### config.mk
export PLATFORM = asap7
export DESIGN_NAME = id_extend_ctrl_flat
export DESIGN_NICKNAME = d
export VERILOG_FILES = /design/src/rtl/id_extend_if.sv /design/src/rtl/id_extend_ctrl.sv /design/src/flat_wrapper.sv
export SDC_FILE = /design/constraint.sdc
export NUM_CORES = 1
export LEC_CHECK = 0
export BUFFER_PORTS_ARGS = -buffer_cell BUFx4_ASAP7_75t_R
export CORE_MARGIN = 1
export CORE_UTILIZATION = 50
export CORNER = TC
export DETAILED_ROUTE_END_ITERATION = 16
export GPL_ROUTABILITY_DRIVEN = 0
export GPL_TIMING_DRIVEN = 0
export PLACE_DENSITY = 0.76
export RECOVER_POWER = 50
export SLEW_MARGIN = 20
export SYNTH_ARGS = -nofsm -noshare
export SYNTH_HDL_FRONTEND = slang
export SYNTH_SLANG_ARGS = --single-unit
export TNS_END_PERCENT = 5
### constraint.sdc
# times in ps, capacitances in fF
create_clock -name clk -period 342 [get_ports clk]
set_input_delay 34.2 -clock clk [delete_from_list [all_inputs] [get_ports clk]]
set_output_delay 34.2 -clock clk [all_outputs]
set_load 2 [all_outputs]
### src/rtl/id_extend_if.sv
// id_extend_if
//  Handshake bundle for the decode-stage immediate-extend slot.
//  Upstream side (IF/ID): in_valid, instr, in_ready.
//  Downstream side (ID/EX): out_valid, out_ready and the decoded fields
//  extendSelect, imm_ext, out_opcode, out_rs, out_rt, out_rd.
//  slave  : the slot controller (consumes instr, produces decoded fields)
//  master : the environment driving instr and out_ready
interface id_extend_if #(
   parameter int DATA_W = 32
);
   logic              in_valid;
   logic              in_ready;
   logic [31:0]       instr;
   logic              out_valid;
   logic              out_ready;
   logic              extendSelect;
   logic [DATA_W-1:0] imm_ext;
   logic [5:0]        out_opcode;
   logic [4:0]        out_rs;
   logic [4:0]        out_rt;
   logic [4:0]        out_rd;

   modport slave (
      input  in_valid, instr, out_ready,
      output in_ready, out_valid, extendSelect, imm_ext,
             out_opcode, out_rs, out_rt, out_rd
   );

   modport master (
      output in_valid, instr, out_ready,
      input  in_ready, out_valid, extendSelect, imm_ext,
             out_opcode, out_rs, out_rt, out_rd
   );
endinterface

### src/rtl/id_extend_ctrl.sv
// id_extend_ctrl
//  Decode-stage controller for the immediate-extend path. Holds one
//  instruction in a single-entry slot between IF/ID and ID/EX, decodes the
//  extend mode, captures the extended immediate and the register fields,
//  and withholds the instruction while a load in EX writes one of its
//  source registers (load-use bubble).
//  Ports:
//   clk, rst     rising-edge clock, synchronous active-high reset
//   bus          id_extend_if slave: in/out valid-ready handshakes + fields
//   flush        discard the held and the incoming instruction
//   ex_memRead   instruction in EX is a load
//   ex_rt        destination register of that load
//   bubble_cnt   saturating count of bubble cycles inserted
module id_extend_ctrl #(
   parameter int DATA_W = 32,
   parameter int IMM_W  = 16,
   parameter int CNT_W  = 8
) (
   input  logic             clk,
   input  logic             rst,
   id_extend_if.slave       bus,
   input  logic             flush,
   input  logic             ex_memRead,
   input  logic [4:0]       ex_rt,
   output logic [CNT_W-1:0] bubble_cnt
);

   // Slot state: EMPTY when full_q=0. HELD vs STALL is not stored; it is
   // the combinational hazard term, since EX can change under a held instr.
   logic              full_q, full_d;
   logic              sel_q, sel_d;
   logic [DATA_W-1:0] imm_ext_q, imm_ext_d;
   logic [5:0]        op_q, op_d;
   logic [4:0]        rs_q, rs_d;
   logic [4:0]        rt_q, rt_d;
   logic [4:0]        rd_q, rd_d;
   logic [CNT_W-1:0]  bcnt_q, bcnt_d;

   logic              hazard;
   logic              accept;
   logic              drain;
   logic [5:0]        op_in;
   logic [IMM_W-1:0]  imm_in;
   logic              sel_in;
   logic [DATA_W-1:0] ext_in;

   // Extend decode of the incoming word
   always_comb begin
      op_in  = bus.instr[31:26];
      imm_in = bus.instr[IMM_W-1:0];
      sel_in = 1'b1;
      ext_in = {{(DATA_W-IMM_W){imm_in[IMM_W-1]}}, imm_in};
      case (op_in)
         6'h0C, 6'h0D, 6'h0E: begin   // andi / ori / xori
            sel_in = 1'b0;
            ext_in = DATA_W'(imm_in);
         end
         6'h0F: begin                 // lui: immediate lands in upper half
            sel_in = 1'b0;
            ext_in = DATA_W'(imm_in) << IMM_W;
         end
         default: ;
      endcase
   end

   // Handshake and next-state
   always_comb begin
      // $0 is hard-wired zero, so a load targeting it never creates a hazard
      hazard = full_q & ex_memRead & (ex_rt != 5'd0) &
               ((ex_rt == rs_q) | (ex_rt == rt_q));
      bus.out_valid = full_q & ~hazard;
      bus.in_ready  = ~full_q | (bus.out_ready & ~hazard);
      accept = bus.in_valid & bus.in_ready & ~flush;
      drain  = bus.out_valid & bus.out_ready;

      full_d    = full_q;
      sel_d     = sel_q;
      imm_ext_d = imm_ext_q;
      op_d      = op_q;
      rs_d      = rs_q;
      rt_d      = rt_q;
      rd_d      = rd_q;

      if (flush) begin
         full_d = 1'b0;
      end else if (accept) begin
         // Covers drain+accept in the same cycle: slot refilled, no idle gap
         full_d    = 1'b1;
         sel_d     = sel_in;
         imm_ext_d = ext_in;
         op_d      = op_in;
         rs_d      = bus.instr[25:21];
         rt_d      = bus.instr[20:16];
         rd_d      = bus.instr[15:11];
      end else if (drain) begin
         full_d = 1'b0;
      end

      bcnt_d = bcnt_q;
      if (hazard && !flush && bcnt_q != {CNT_W{1'b1}})
         bcnt_d = bcnt_q + 1'b1;
   end

   always_ff @(posedge clk) begin
      if (rst) begin
         full_q    <= 1'b0;
         sel_q     <= 1'b0;
         imm_ext_q <= '0;
         op_q      <= '0;
         rs_q      <= '0;
         rt_q      <= '0;
         rd_q      <= '0;
         bcnt_q    <= '0;
      end else begin
         full_q    <= full_d;
         sel_q     <= sel_d;
         imm_ext_q <= imm_ext_d;
         op_q      <= op_d;
         rs_q      <= rs_d;
         rt_q      <= rt_d;
         rd_q      <= rd_d;
         bcnt_q    <= bcnt_d;
      end
   end

   assign bus.extendSelect = sel_q;
   assign bus.imm_ext      = imm_ext_q;
   assign bus.out_opcode   = op_q;
   assign bus.out_rs       = rs_q;
   assign bus.out_rt       = rt_q;
   assign bus.out_rd       = rd_q;
   assign bubble_cnt       = bcnt_q;

endmodule

### src/flat_wrapper.sv
// flat-port wrapper written by rule: the top's interface ports become plain ports
module id_extend_ctrl_flat 
#(
   parameter int DATA_W = 32,
   parameter int IMM_W  = 16,
   parameter int CNT_W  = 8
)
  (clk, rst, flush, ex_memRead, ex_rt, bubble_cnt, bus_in_valid, bus_instr, bus_out_ready, bus_in_ready, bus_out_valid, bus_extendSelect, bus_imm_ext, bus_out_opcode, bus_out_rs, bus_out_rt, bus_out_rd);
  id_extend_if #(.DATA_W(DATA_W)) bus_i ();
  input  logic clk;
  input  logic rst;
  input  logic flush;
  input  logic ex_memRead;
  input  logic [4:0] ex_rt;
  output logic [CNT_W-1:0] bubble_cnt;
  input wire logic [$bits(bus_i.in_valid)-1:0] bus_in_valid;
  input wire logic [$bits(bus_i.instr)-1:0] bus_instr;
  input wire logic [$bits(bus_i.out_ready)-1:0] bus_out_ready;
  output wire logic [$bits(bus_i.in_ready)-1:0] bus_in_ready;
  output wire logic [$bits(bus_i.out_valid)-1:0] bus_out_valid;
  output wire logic [$bits(bus_i.extendSelect)-1:0] bus_extendSelect;
  output wire logic [$bits(bus_i.imm_ext)-1:0] bus_imm_ext;
  output wire logic [$bits(bus_i.out_opcode)-1:0] bus_out_opcode;
  output wire logic [$bits(bus_i.out_rs)-1:0] bus_out_rs;
  output wire logic [$bits(bus_i.out_rt)-1:0] bus_out_rt;
  output wire logic [$bits(bus_i.out_rd)-1:0] bus_out_rd;
  assign bus_i.in_valid = bus_in_valid;
  assign bus_i.instr = bus_instr;
  assign bus_i.out_ready = bus_out_ready;
  assign bus_in_ready = bus_i.in_ready;
  assign bus_out_valid = bus_i.out_valid;
  assign bus_extendSelect = bus_i.extendSelect;
  assign bus_imm_ext = bus_i.imm_ext;
  assign bus_out_opcode = bus_i.out_opcode;
  assign bus_out_rs = bus_i.out_rs;
  assign bus_out_rt = bus_i.out_rt;
  assign bus_out_rd = bus_i.out_rd;
  id_extend_ctrl #(.DATA_W(DATA_W), .IMM_W(IMM_W), .CNT_W(CNT_W)) u_core (.clk(clk), .rst(rst), .bus(bus_i), .flush(flush), .ex_memRead(ex_memRead), .ex_rt(ex_rt), .bubble_cnt(bubble_cnt));
endmodule
==> results.txt, run 1 <==
The run finished with clean final reports. The height of the die is 11.1 um, and the number of buffers added by the clock tree synthesis step is 9. For the final cell utilization of the core, the log shows 73.1%.

The detailed router put a total of 347 um of wire on M2. Between clock sinks in the finished design, the worst skew comes to 6.90 ps. For this run, the post-layout net count is 488. Dividing the detail-routed wire length by the instance count gives 1.79 um. The synthesized net count is 346, and the async set-reset flop share out of synthesis is 0%. After synthesis, flip-flops and latches occupy 44.1% of the total area. Number of optimization iterations in the first detailed-route pass: 2. CTS built an H-tree with a depth of 3. For the sequential cell area in the final layout, the log shows 18.4 um^2.

Global routing finished with a remaining overflow of 0. In this run the worst path has a maximum fanout of 3. TritonCTS built the clock tree. For the required time of the worst setup path, the log shows 308 ps. The synthesized netlist devotes 24.2% of its cell area to compound gates.

The number of global-route vias before repair was 3211; the via count of the routed design was 3236. Total power divided by cell area: 9600 nW/um^2. The worst setup path startpoint is u_core.bus.out_rs[0]. For the total length of routed wires, the log shows 923 um.

After clock tree synthesis, the clock-pin slew on the worst setup and hold paths is 36 ps. The placement-stage cell area is 54.4 um^2. The dominant synthesized flop cell was DFFHQNx1_ASAP7_75t_R. The overall die area was 124 um^2; the worst setup slack for register-to-register paths was 20 ps.

The class of the tightest hold or removal check is in -> reg. The floorplan has 33 rows. STA classifies the critical path endpoint as an output port. The maximum count of clock buffers along a single path is 2.

The tool flagged a number of max-cap violations equal to 0. The multi-input combinational cells in the finished layout cover a total of 18.4 um^2. The arrival time reported for the critical path endpoint is 295 ps, and the number of nets with antenna violations after routing is 0.

For the area of the placeable core, the log shows 80.8 um^2. The synthesized netlist devotes 3.85% of its cell area to XOR and XNOR gates. Fill cells in the final layout number 420.

The number of storage elements in the synthesis netlist was 63. The routed design uses 429 um of M3 wire. The analysis attributes to cell leakage a power of 0.0577 uW. Maximum operating frequency: 3.04 GHz. The initial core utilization came out at 51.6%. Once layout is done, the placed cells without fillers occupy 59.0 um^2.

Summing every instance area after synthesis gives 41.7 um^2. For the number of standard cells after synthesis, the log shows 303. The worst register-to-register path ends at u_core.bus.imm_ext[14].

The peak ir drop on the vdd network was 3120 uV; the relative slew slack was 69.9%. Clock tree synthesis selected as its root buffer the cell BUFx2_ASAP7_75t_R. The number of hold violations in the final report was 0; the depth of the most critical reg-to-reg path was 8. Clock tree synthesis found a total of 63 sinks.

The tools report the DRC violation count after routing as 0. Final number of setup-violating endpoints: 0. The max-slew violation total from the final report was 0. For the M4 routed wirelength, the log shows 102 um. Startpoint type of the worst setup path: a register. The detailed router finished its first iteration with 40 violations. For the finished layout, the period the worst path requires is 329 ps. The launching point of the worst reg2reg path is u_core.bus.out_rs[0]. During placement, the flow inserted port buffers numbering 106. For this run, the number of standard cells in the final layout without fillers is 516. Dividing the detail-routed via count by the number of cells gives 6.27. Entering global routing, the biggest net connects 12 pins. The combinational family with the most area after synthesis was compound AO/OA/AOI/OAI gates. The tools report the sum of net half-perimeters after detailed placement as 706 um. Dividing the synthesized area by the synthesized cell count gives 0.138 um^2.

The first global-routing pass estimated 1.52 mm of wire. The synthesized netlist devotes 0% of its cell area to adder and majority cells. The repair_antennas step left the layout with diodes totalling 0. Warning count from the yosys run: 1. The worst setup path is of the reg -> out kind. The number of placed instances, taps included, is 475.

The final critical path takes up 96.2% of the cycle. The most critical setup path has its endpoint at bus_out_valid. The synthesized netlist contains 27 unique library cells. Global routing used 9.55% of the available tracks. In this run the count of I/O pins placed on the die edge is 107.

The die is 11.1 um wide. The clock insertion delay at the later pin of the skew report was 64 ps; the simple-gate share of the synthesized area was 16.1%. Cells with a size suffix above 1 make up 48.7% of the layout.

The area growth from synthesis to layout was 41.7%. The measured slew at the worst slew-check pin works out to 96.4 ps.
==> cells by family after synthesis <==
kind of cell,Yosys count
and+or+nand+nor,67
DFF,63
buffers and inverters,90
AOI/OAI and AO/OA,73
xor gates and xnor gates,10
==> layer usage <==
| layer | part of all wire [%] | GRT usage (%) |
|---|---|---|
| M7 | 0 | 0 |
| M6 | 0 | 0 |
| M5 | 4.7 | 3.77 |
| M4 | 11 | 4.51 |
| M3 | 46 | 18.4 |
| M2 | 38 | 20.1 |
==> Yosys cell counts, types with 6 or more instances <==
cell	count	share of area [%]
AO21x1_ASAP7_75t_R	6	1.3
AO22x1_ASAP7_75t_R	6	1.9
AO22x2_ASAP7_75t_R	10	3.5
AOI21x1_ASAP7_75t_R	6	1.7
AOI221x1_ASAP7_75t_R	15	7.3
BUFx2_ASAP7_75t_R	9	1.6
DFFHQNx1_ASAP7_75t_R	63	44
INVx1_ASAP7_75t_R	71	7.5
NAND2x1_ASAP7_75t_R	18	3.8
NOR2x1_ASAP7_75t_R	6	1.3
OA211x2_ASAP7_75t_R	23	6.4
OR3x1_ASAP7_75t_R	25	5.2
XOR2x2_ASAP7_75t_R	10	3.8
==> worst max-delay path, stage by stage (launching register included) <==
cell and delay (ps):
DFFHQNx1_ASAP7_75t_R 61, XOR2x2_ASAP7_75t_R 38, AND5x2_ASAP7_75t_R 44, OA21x2_ASAP7_75t_R 31
BUFx6f_ASAP7_75t_R 19, NOR2x1_ASAP7_75t_R 9, BUFx4_ASAP7_75t_R 30
==> through the flow <==
stage                     power [uW]  hold slack [ps]  setup slack [ps]  TNS, ps
after floorplan                  296             29.9              65.1        0
after global placement           338             54.7              42.4        0
after detailed placement         338             55.8              42.3        0
after CTS                        569             10.5             0.398        0
after global routing             581             7.38            -0.399   -0.399
final                            567             12.5              13.0        0
==> worst min-delay path by stage <==
stage / endpoint / slack [ps] / depth (start not counted) / start
after global routing: u_core.bus.imm_ext[1] / 7 / 3 / bus_instr[1]
after floorplan: u_core.full_q / 30 / 1 / flush
final: u_core.bus.imm_ext[1] / 13 / 3 / bus_instr[1]
after CTS: u_core.bus.imm_ext[1] / 10 / 3 / bus_instr[1]
after global placement: u_core.full_q / 55 / 2 / flush
after detailed placement: u_core.full_q / 56 / 2 / flush
==> sequential cells by signal, indices dropped and copies added, names as in the netlist <==
signal and flops:
u_core.bus.out_rt 5, u_core.bus.imm_ext 32, u_core.bus.extendSelect 1, u_core.bus.out_rs 5, u_core.bus.out_rd 5, u_core.bubble_cnt 8, u_core.full_q 1, u_core.bus.out_opcode 6
==> timing repair <==
| action | in CTS | in global routing |
|---|---|---|
| hold endpoints to repair | 18 | 0 |
| setup endpoints to repair | 2 | 2 |
| pin swaps | 1 | 6 |
| hold buffers | 20 | 0 |
| setup buffers | 2 | 3 |
| gates resized for setup | 3 | 1 |
==> layout by cell type, fill, tap and decap left out, drive strengths merged <==
cell type and instances:
OR2 2, OR5 2, BUF 166, INV 71, OR4 4, OA211 23
XOR2 10, NOR3 1, NOR2 7, AO21 6, AOI221 15, OR3 25
AOI21 6, NAND2 18, AND5 2, AOI211 2, DFFHQN 63, NAND3 1
OAI21 1, AND3 5, OA21 4, AO22 16
==> where the power goes <==
part	internal [uW]	switching, uW
clock	152	81.8
combinational	54.6	40.6
sequential	232	5.94
total	438	128
==> final cells by class <==
cell class,instances,share of cell area [%]
plain buffers,19,3.16
clock buffers,16,4.49
inverters,71,5.26
multi-input cells,150,31.2
flip-flops and latches,63,31.1
well taps,66,3.26
repair buffers,131,21.5
No activity file was read; power rests on OpenSTA's default activity.
==> run 2: changes to the inputs <==
--- a/config.mk
+++ b/config.mk
@@ -5,6 +5,7 @@
 export SDC_FILE = /design/constraint.sdc
 export NUM_CORES = 1
 export LEC_CHECK = 0
+export ABC_CLOCK_PERIOD_IN_PS = 417
 export BUFFER_PORTS_ARGS = -buffer_cell BUFx4_ASAP7_75t_R
 export CORE_MARGIN = 1
 export CORE_UTILIZATION = 50
==> constraint.sdc (replaced) <==
# times in ps, capacitances in fF
create_clock -name clk -period 417 [get_ports clk]
set_input_delay 41.7 -clock clk [delete_from_list [all_inputs] [get_ports clk]]
set_output_delay 41.7 -clock clk [all_outputs]
set_load 2 [all_outputs]
==> results.txt, run 2 (synthesis gave the netlist of run 1 again) <==
The class of the most critical setup path was reg -> out. CTS built an H-tree with a depth of 3. The net switching fraction of the power was 22.7%. The tools report the final number of setup-violating endpoints as 0. In this run, the number of DRC markers left after iteration 0 of detailed routing was 56. The sequential share of power is 42.0%.

Number of global-route vias before repair: 3111. The clock network is responsible for 41.4% of the overall power. The detail-routed via count per cell is 6.26. The required time of the worst setup path was 375 ps.

The height of the die is 11.1 um. The largest fanout of any net on the critical path works out to 10. The tools report the cell chosen for the clock root as BUFx2_ASAP7_75t_R. The M2 wire length is 355 um, and the arrival time reported for the critical path endpoint is 340 ps. Pre-CTS setup slack: 110 ps.

In this run the static leakage power is 0.0558 uW. Global routing finished with a remaining overflow of 0. Number of antenna diodes: 0. The largest net degree at the start of global routing is 12, and the count of clock tree sinks is 63.

The overall power consumption came out at 463 uW. The tools report the number of hold violations in the final report as 0. The area of the placeable core was 80.8 um^2. In the final layout, the share of cells above drive strength 1 is 47.4%. In the detailed route, the total length drawn on M4 is 95 um. Dividing the detail-routed wire length by the instance count gives 1.81 um. Measured in cells, the most critical reg-to-reg path has a length of 7. Setup repair after global routing left no endpoint under its margin.

Per report_power, the combinational group accounts for 16.6% of the total. Total length of routed wires: 912 um. TritonCTS built the clock tree. In the final timing run, aggregate negative setup slack is 0 ps.

After clock tree synthesis, the clock-pin slew on the worst setup and hold paths is 35 ps. In this run the remaining antenna-violating nets after routing total 0. The hold-critical path depth is 3. Clock skew on the completed layout was measured at 6.23 ps. For the maximum operating frequency, the log shows 2.62 GHz. The library cell used most frequently in the layout, excluding fill and tap cells, is BUFx4_ASAP7_75t_R. Across every metal layer, demand over resource in global routing totals 9.32%. The run finished with clean final reports.

Final hold analysis gives a worst-case slack of 5.82 ps. In this run the core area contains 33 standard-cell rows. The count of max-cap constraint violations was 0; the measured slew at the worst slew-check pin was 97.2 ps.

The class of the tightest hold or removal check was in -> reg. In the post-route analysis, the smallest setup slack over all paths is 35.3 ps. Counting the buffers created by CTS gives 9. The DRC violation count after routing was 0; the sum of net half-perimeters after detailed placement was 706 um. Number of optimization iterations in the first detailed-route pass: 3.

In the layout the commonest cells are BUFx4_ASAP7_75t_R (106), INVx1_ASAP7_75t_R (71), DFFHQNx1_ASAP7_75t_R (63), BUFx2_ASAP7_75t_R (34), OR3x1_ASAP7_75t_R (25). For the maximum count of clock buffers along a single path, the log shows 2. The logs give 358 uW for the internal power and 477 for the final net count. The clock insertion delay at the later pin of the skew report was 63 ps.

First-pass GRT wire length: 1.48 mm. Subtracting the final worst setup slack from the clock period gives 382 ps. Measured along the x axis, the die boundary spans 11.1 um. After detailed routing, the M3 layer carries 416 um of wire.

The tools report the relative slew slack as 69.6%. The number of flip-flops in the largest register is 32. The switching power of the nets is 105 uW, and the peak ir drop on the vdd network is 2710 uV. The max-slew violation total from the final report is 0.

For this configuration, the core starts out at a cell density of 51.6%. The final cycle utilization of the critical path is 91.5%. From synthesis to final layout, the design area changed by 39.2%. The count of buffers inserted at the top-level ports is 106, and the area of all placed cells without fillers is 58.0 um^2. Total setup buffers inserted after CTS: 0. The placed instances occupy a cell area of 54.4 um^2.

Total power divided by cell area: 7990 nW/um^2. The worst setup path is launched from a register. The number of ports placed on the die boundary came out at 107.

Gates resized during post-CTS repair numbered 0. The detailed router placed 3160 vias in this run. The die covers 124 um^2. STA classifies the critical path endpoint as an output port.
run 2: final timing paths:
check | startpoint | end | slack, ps
max reg2reg | u_core.bus.out_rs[4] | u_core.bus.imm_ext[12] | 97
min | flush | u_core.full_q | 6
min reg2reg | u_core.bubble_cnt[4] | u_core.bubble_cnt[4] | 57
max | u_core.bus.out_rs[4] | bus_in_ready | 35
run 2: routing by layer:
layer	vias up	track usage, %	share of wire [%]
M1	1279	-	-
M2	1644	20.0	39
M3	178	17.5	46
M4	59	4.38	10
M5	0	3.83	4.8
M6	0	0	0
M7	-	0	0
run 2: power by group through the flow:
stage	logic, uW	clock network (uW)	registers (uW)
after floorplan	40.6	0	202
after global placement	74.4	0	202
after detailed placement	74.9	0	203
after CTS	75.3	194	195
after global routing	80.5	199	195
final	76.7	192	195
run 2: final cells by class:
class / instances / area (um^2)
fill: 427 / 22.8
buffer: 19 / 1.72
multi-input combinational: 150 / 18.4
timing repair buffer: 120 / 11.8
tap: 66 / 1.92
inverter: 71 / 3.11
sequential: 63 / 18.4
clock buffer: 16 / 2.65
run 2: stage by stage:
stage | util [%] | cells
global placement | 67.3 | 475
finish | 71.8 | 505
detailed placement | 67.3 | 475
floorplan | - | 303
CTS | 70.7 | 492
global route | 71.8 | 505
run 2: worst max-delay path, stage by stage, from the launching register on:
cell	delay [ps]
DFFHQNx1_ASAP7_75t_R	62
XOR2x2_ASAP7_75t_R	39
AND5x2_ASAP7_75t_R	44
OA21x2_ASAP7_75t_R	30
BUFx2_ASAP7_75t_R	41
NOR2x1_ASAP7_75t_R	27
BUFx4_ASAP7_75t_R	33
run 2: timing repair:
| item | 4_1_cts | 5_1_grt |
|---|---|---|
| setup endpoints to repair | 0 | 0 |
| hold buffers | 1 | 13 |
| hold endpoints to repair | 1 | 13 |
==> run 3: changes to the inputs <==
--- a/config.mk
+++ b/config.mk
@@ -7,13 +7,14 @@
 export LEC_CHECK = 0
 export ABC_CLOCK_PERIOD_IN_PS = 417
 export BUFFER_PORTS_ARGS = -buffer_cell BUFx4_ASAP7_75t_R
+export CAP_MARGIN = 30
 export CORE_MARGIN = 1
 export CORE_UTILIZATION = 50
 export CORNER = TC
 export DETAILED_ROUTE_END_ITERATION = 16
 export GPL_ROUTABILITY_DRIVEN = 0
 export GPL_TIMING_DRIVEN = 0
-export PLACE_DENSITY = 0.76
+export PLACE_DENSITY = 0.8
 export RECOVER_POWER = 50
 export SLEW_MARGIN = 20
 export SYNTH_ARGS = -nofsm -noshare
==> results.txt, run 3 (synthesis gave the netlist of run 1 again) <==
The path class of the tightest hold or removal check is in -> reg. The max-slew violation total from the final report is 0, and the number of antenna diodes is 0. The worst setup path startpoint is u_core.bus.out_rs[1]. The combined global-route utilization of all metal layers is 9.30%, and the clock insertion delay at the later pin of the skew report is 61 ps. The final cell utilization of the core is 69.4%. The worst register-to-register path begins at u_core.bus.out_rs[1].

The total power divided by cell area is 6990 nW/um^2, and the final setup skew is 5.06 ps. Setup slack on the critical path of the routed design comes to 34.7 ps. The end point of the critical path is bus_in_ready. The tools report the startpoint type of the worst setup path as a register.

Subtracting the final worst setup slack from the clock period gives 382 ps. The height of the die works out to 11.1 um. Clock tree synthesis inserted a total of 9 buffers.

The maximum operating frequency is 2.62 GHz. In this run the horizontal extent of the chip is 11.1 um. The final cycle utilization of the critical path came out at 91.7%. The M4 routed wirelength was 87 um.

After routing the design area is 56.1 um^2. The first routing iteration left 46 violations. The first global-routing pass estimated 1.46 mm of wire.

Counting instances, the worst hold path has a depth of 2. Combinational group share of total power: 19.1%. Dividing the detail-routed wire length by the instance count gives 1.88 um. The post-route netlist has 45.9% of its cells at a drive strength greater than 1. The layout has 407 filler cells. The number of optimization iterations in the first detailed-route pass was 3; the count of max-cap constraint violations was 0. The sequential share of power was 49.7%. The count of buffers added on input and output ports is 106.

STA classifies the critical path endpoint as an output port. After detailed routing, the wire length on M2 is 338 um. The library cell used most frequently in the layout, excluding fill and tap cells, is BUFx4_ASAP7_75t_R. Headroom to the max-slew limit came out at 72.4%. For the maximum count of clock buffers along a single path, the log shows 2. Data on the critical path is required at its endpoint by 375 ps. After detailed routing, the number of vias per cell comes to 6.38. After the last flow step, the layout net total stands at 465.

The net switching fraction of the power is 26.0%. Data arrives at the worst endpoint at 341 ps. Number of flip-flops in the largest register: 32.

The switching power of the nets is 102 uW. The run gives 3 as the H-tree level count. After detailed routing, the number of remaining DRC violations is 0.

The worst register-to-register path has a setup slack of 92 ps. The area growth from synthesis to layout was 34.5%; the number of rows created at floorplan was 33. The worst-case IR drop observed on VDD is 1960 uV. By startpoint and endpoint, the worst setup path is classified as reg -> out. After legalization and detailed placement, the total HPWL measured 739 um. Clock-pin slew was measured on the worst setup and hold paths at 33 ps. Of all nets on the critical path, the largest fanout is 10. The length of routed M3 wiring is 445 um. The run gives 0 as the total setup buffers inserted after CTS.

In this run, the clock network consumes 31.1% of the power. In the layout the commonest cells are BUFx4_ASAP7_75t_R (106), INVx1_ASAP7_75t_R (71), DFFHQNx1_ASAP7_75t_R (63), OR3x1_ASAP7_75t_R (25), OA211x2_ASAP7_75t_R (23). The largest net degree at the start of global routing is 11, and the total length of routed wires is 927 um.

The tools report the pre-CTS setup slack as 108 ps. Setup repair after global routing left no endpoint under its margin. Aggregate global routing overflow: 0. The number of nets with antenna violations after routing came out at 0. The internal power was 290 uW; the count of clock tree sinks was 63.

The logs give 392 uW for the overall power consumption and 51.6% for the initial core utilization. The cell chosen for the clock root was BUFx2_ASAP7_75t_R. For the final setup TNS, the log shows 0 ps. The logs give 54.4 um^2 for the placement-stage cell area and 3113 for the number of global-route vias before repair. The final number of setup-violating endpoints was 0; the depth of the most critical reg-to-reg path was 7.

The detailed router placed 3143 vias in this run. The worst register-to-register path ends at u_core.bus.imm_ext[12]. The run gives 107 as the number of ports placed on the die boundary. The measured slew at the worst slew-check pin was 88.3 ps. The number of hold violations in the final report is 0, and the leakage power total is 0.0530 uW. TritonCTS built the clock tree. The run finished with clean final reports. After floorplanning, the core was sized to cover 80.8 um^2. The die covers 124 um^2.
## run 3: cell type report
class                           instances  area [um^2]  area share, %
Buffer                                 19         1.72           3.07
Sequential cell                        63         18.4           32.8
Timing Repair Buffer                  108         11.0           19.6
Clock buffer                           15         1.49           2.65
Multi-Input combinational cell        150         18.4           32.8
Tap cell                               66         1.92           3.43
Clock inverter                          1       0.0729          0.130
Inverter                               71         3.11           5.54
## run 3: worst min-delay path by stage
| stage | from | end | slack, ps |
|---|---|---|---|
| 3_3_place_gp | u_core.bubble_cnt[4] | u_core.bubble_cnt[4] | 57 |
| 3_5_place_dp | u_core.bubble_cnt[4] | u_core.bubble_cnt[4] | 57 |
| 4_1_cts | bus_instr[2] | u_core.bus.imm_ext[2] | 4 |
| 6_report | bus_instr[4] | u_core.bus.imm_ext[4] | 6 |
| 5_1_grt | bus_instr[7] | u_core.bus.imm_ext[7] | 0.1 |
| 2_1_floorplan | flush | u_core.full_q | 37 |
## run 3: power by group through the flow
stage          Sequential, uW  Clock [uW]  Combinational (uW)
6_report                  195         122                75.0
5_1_grt                   195         128                78.3
4_1_cts                   195         122                75.5
3_5_place_dp              203           0                75.0
3_3_place_gp              203           0                74.5
2_1_floorplan             202           0                40.6
## run 3: critical path, cell delays in order, from the launching register on
cell	delay, ps
DFFHQNx1_ASAP7_75t_R	64
XOR2x2_ASAP7_75t_R	39
AND5x2_ASAP7_75t_R	43
OA21x2_ASAP7_75t_R	30
BUFx2_ASAP7_75t_R	42
NOR2x1_ASAP7_75t_R	26
BUFx4_ASAP7_75t_R	33
## run 3: what timing repair did
item                      in CTS  in global routing
hold buffers                   1                  1
resized for setup              0                  0
hold endpoints to repair       1                  1
## run 3: through the flow
step	hold slack [ps]	instances
after floorplan	37.4	303
after global placement	57.0	475
after detailed placement	57.3	475
after CTS	4.17	492
after global routing	0.141	493
final	6.14	493
## run 3: routing by layer
metal	global-route usage, %	share of wire [%]	vias to the layer above
M6	0	0	0
M5	4.27	6.0	0
M1	-	-	1255
M3	18.2	48	189
M7	0	0	-
M2	19.0	36	1619
M4	4.08	9.4	80
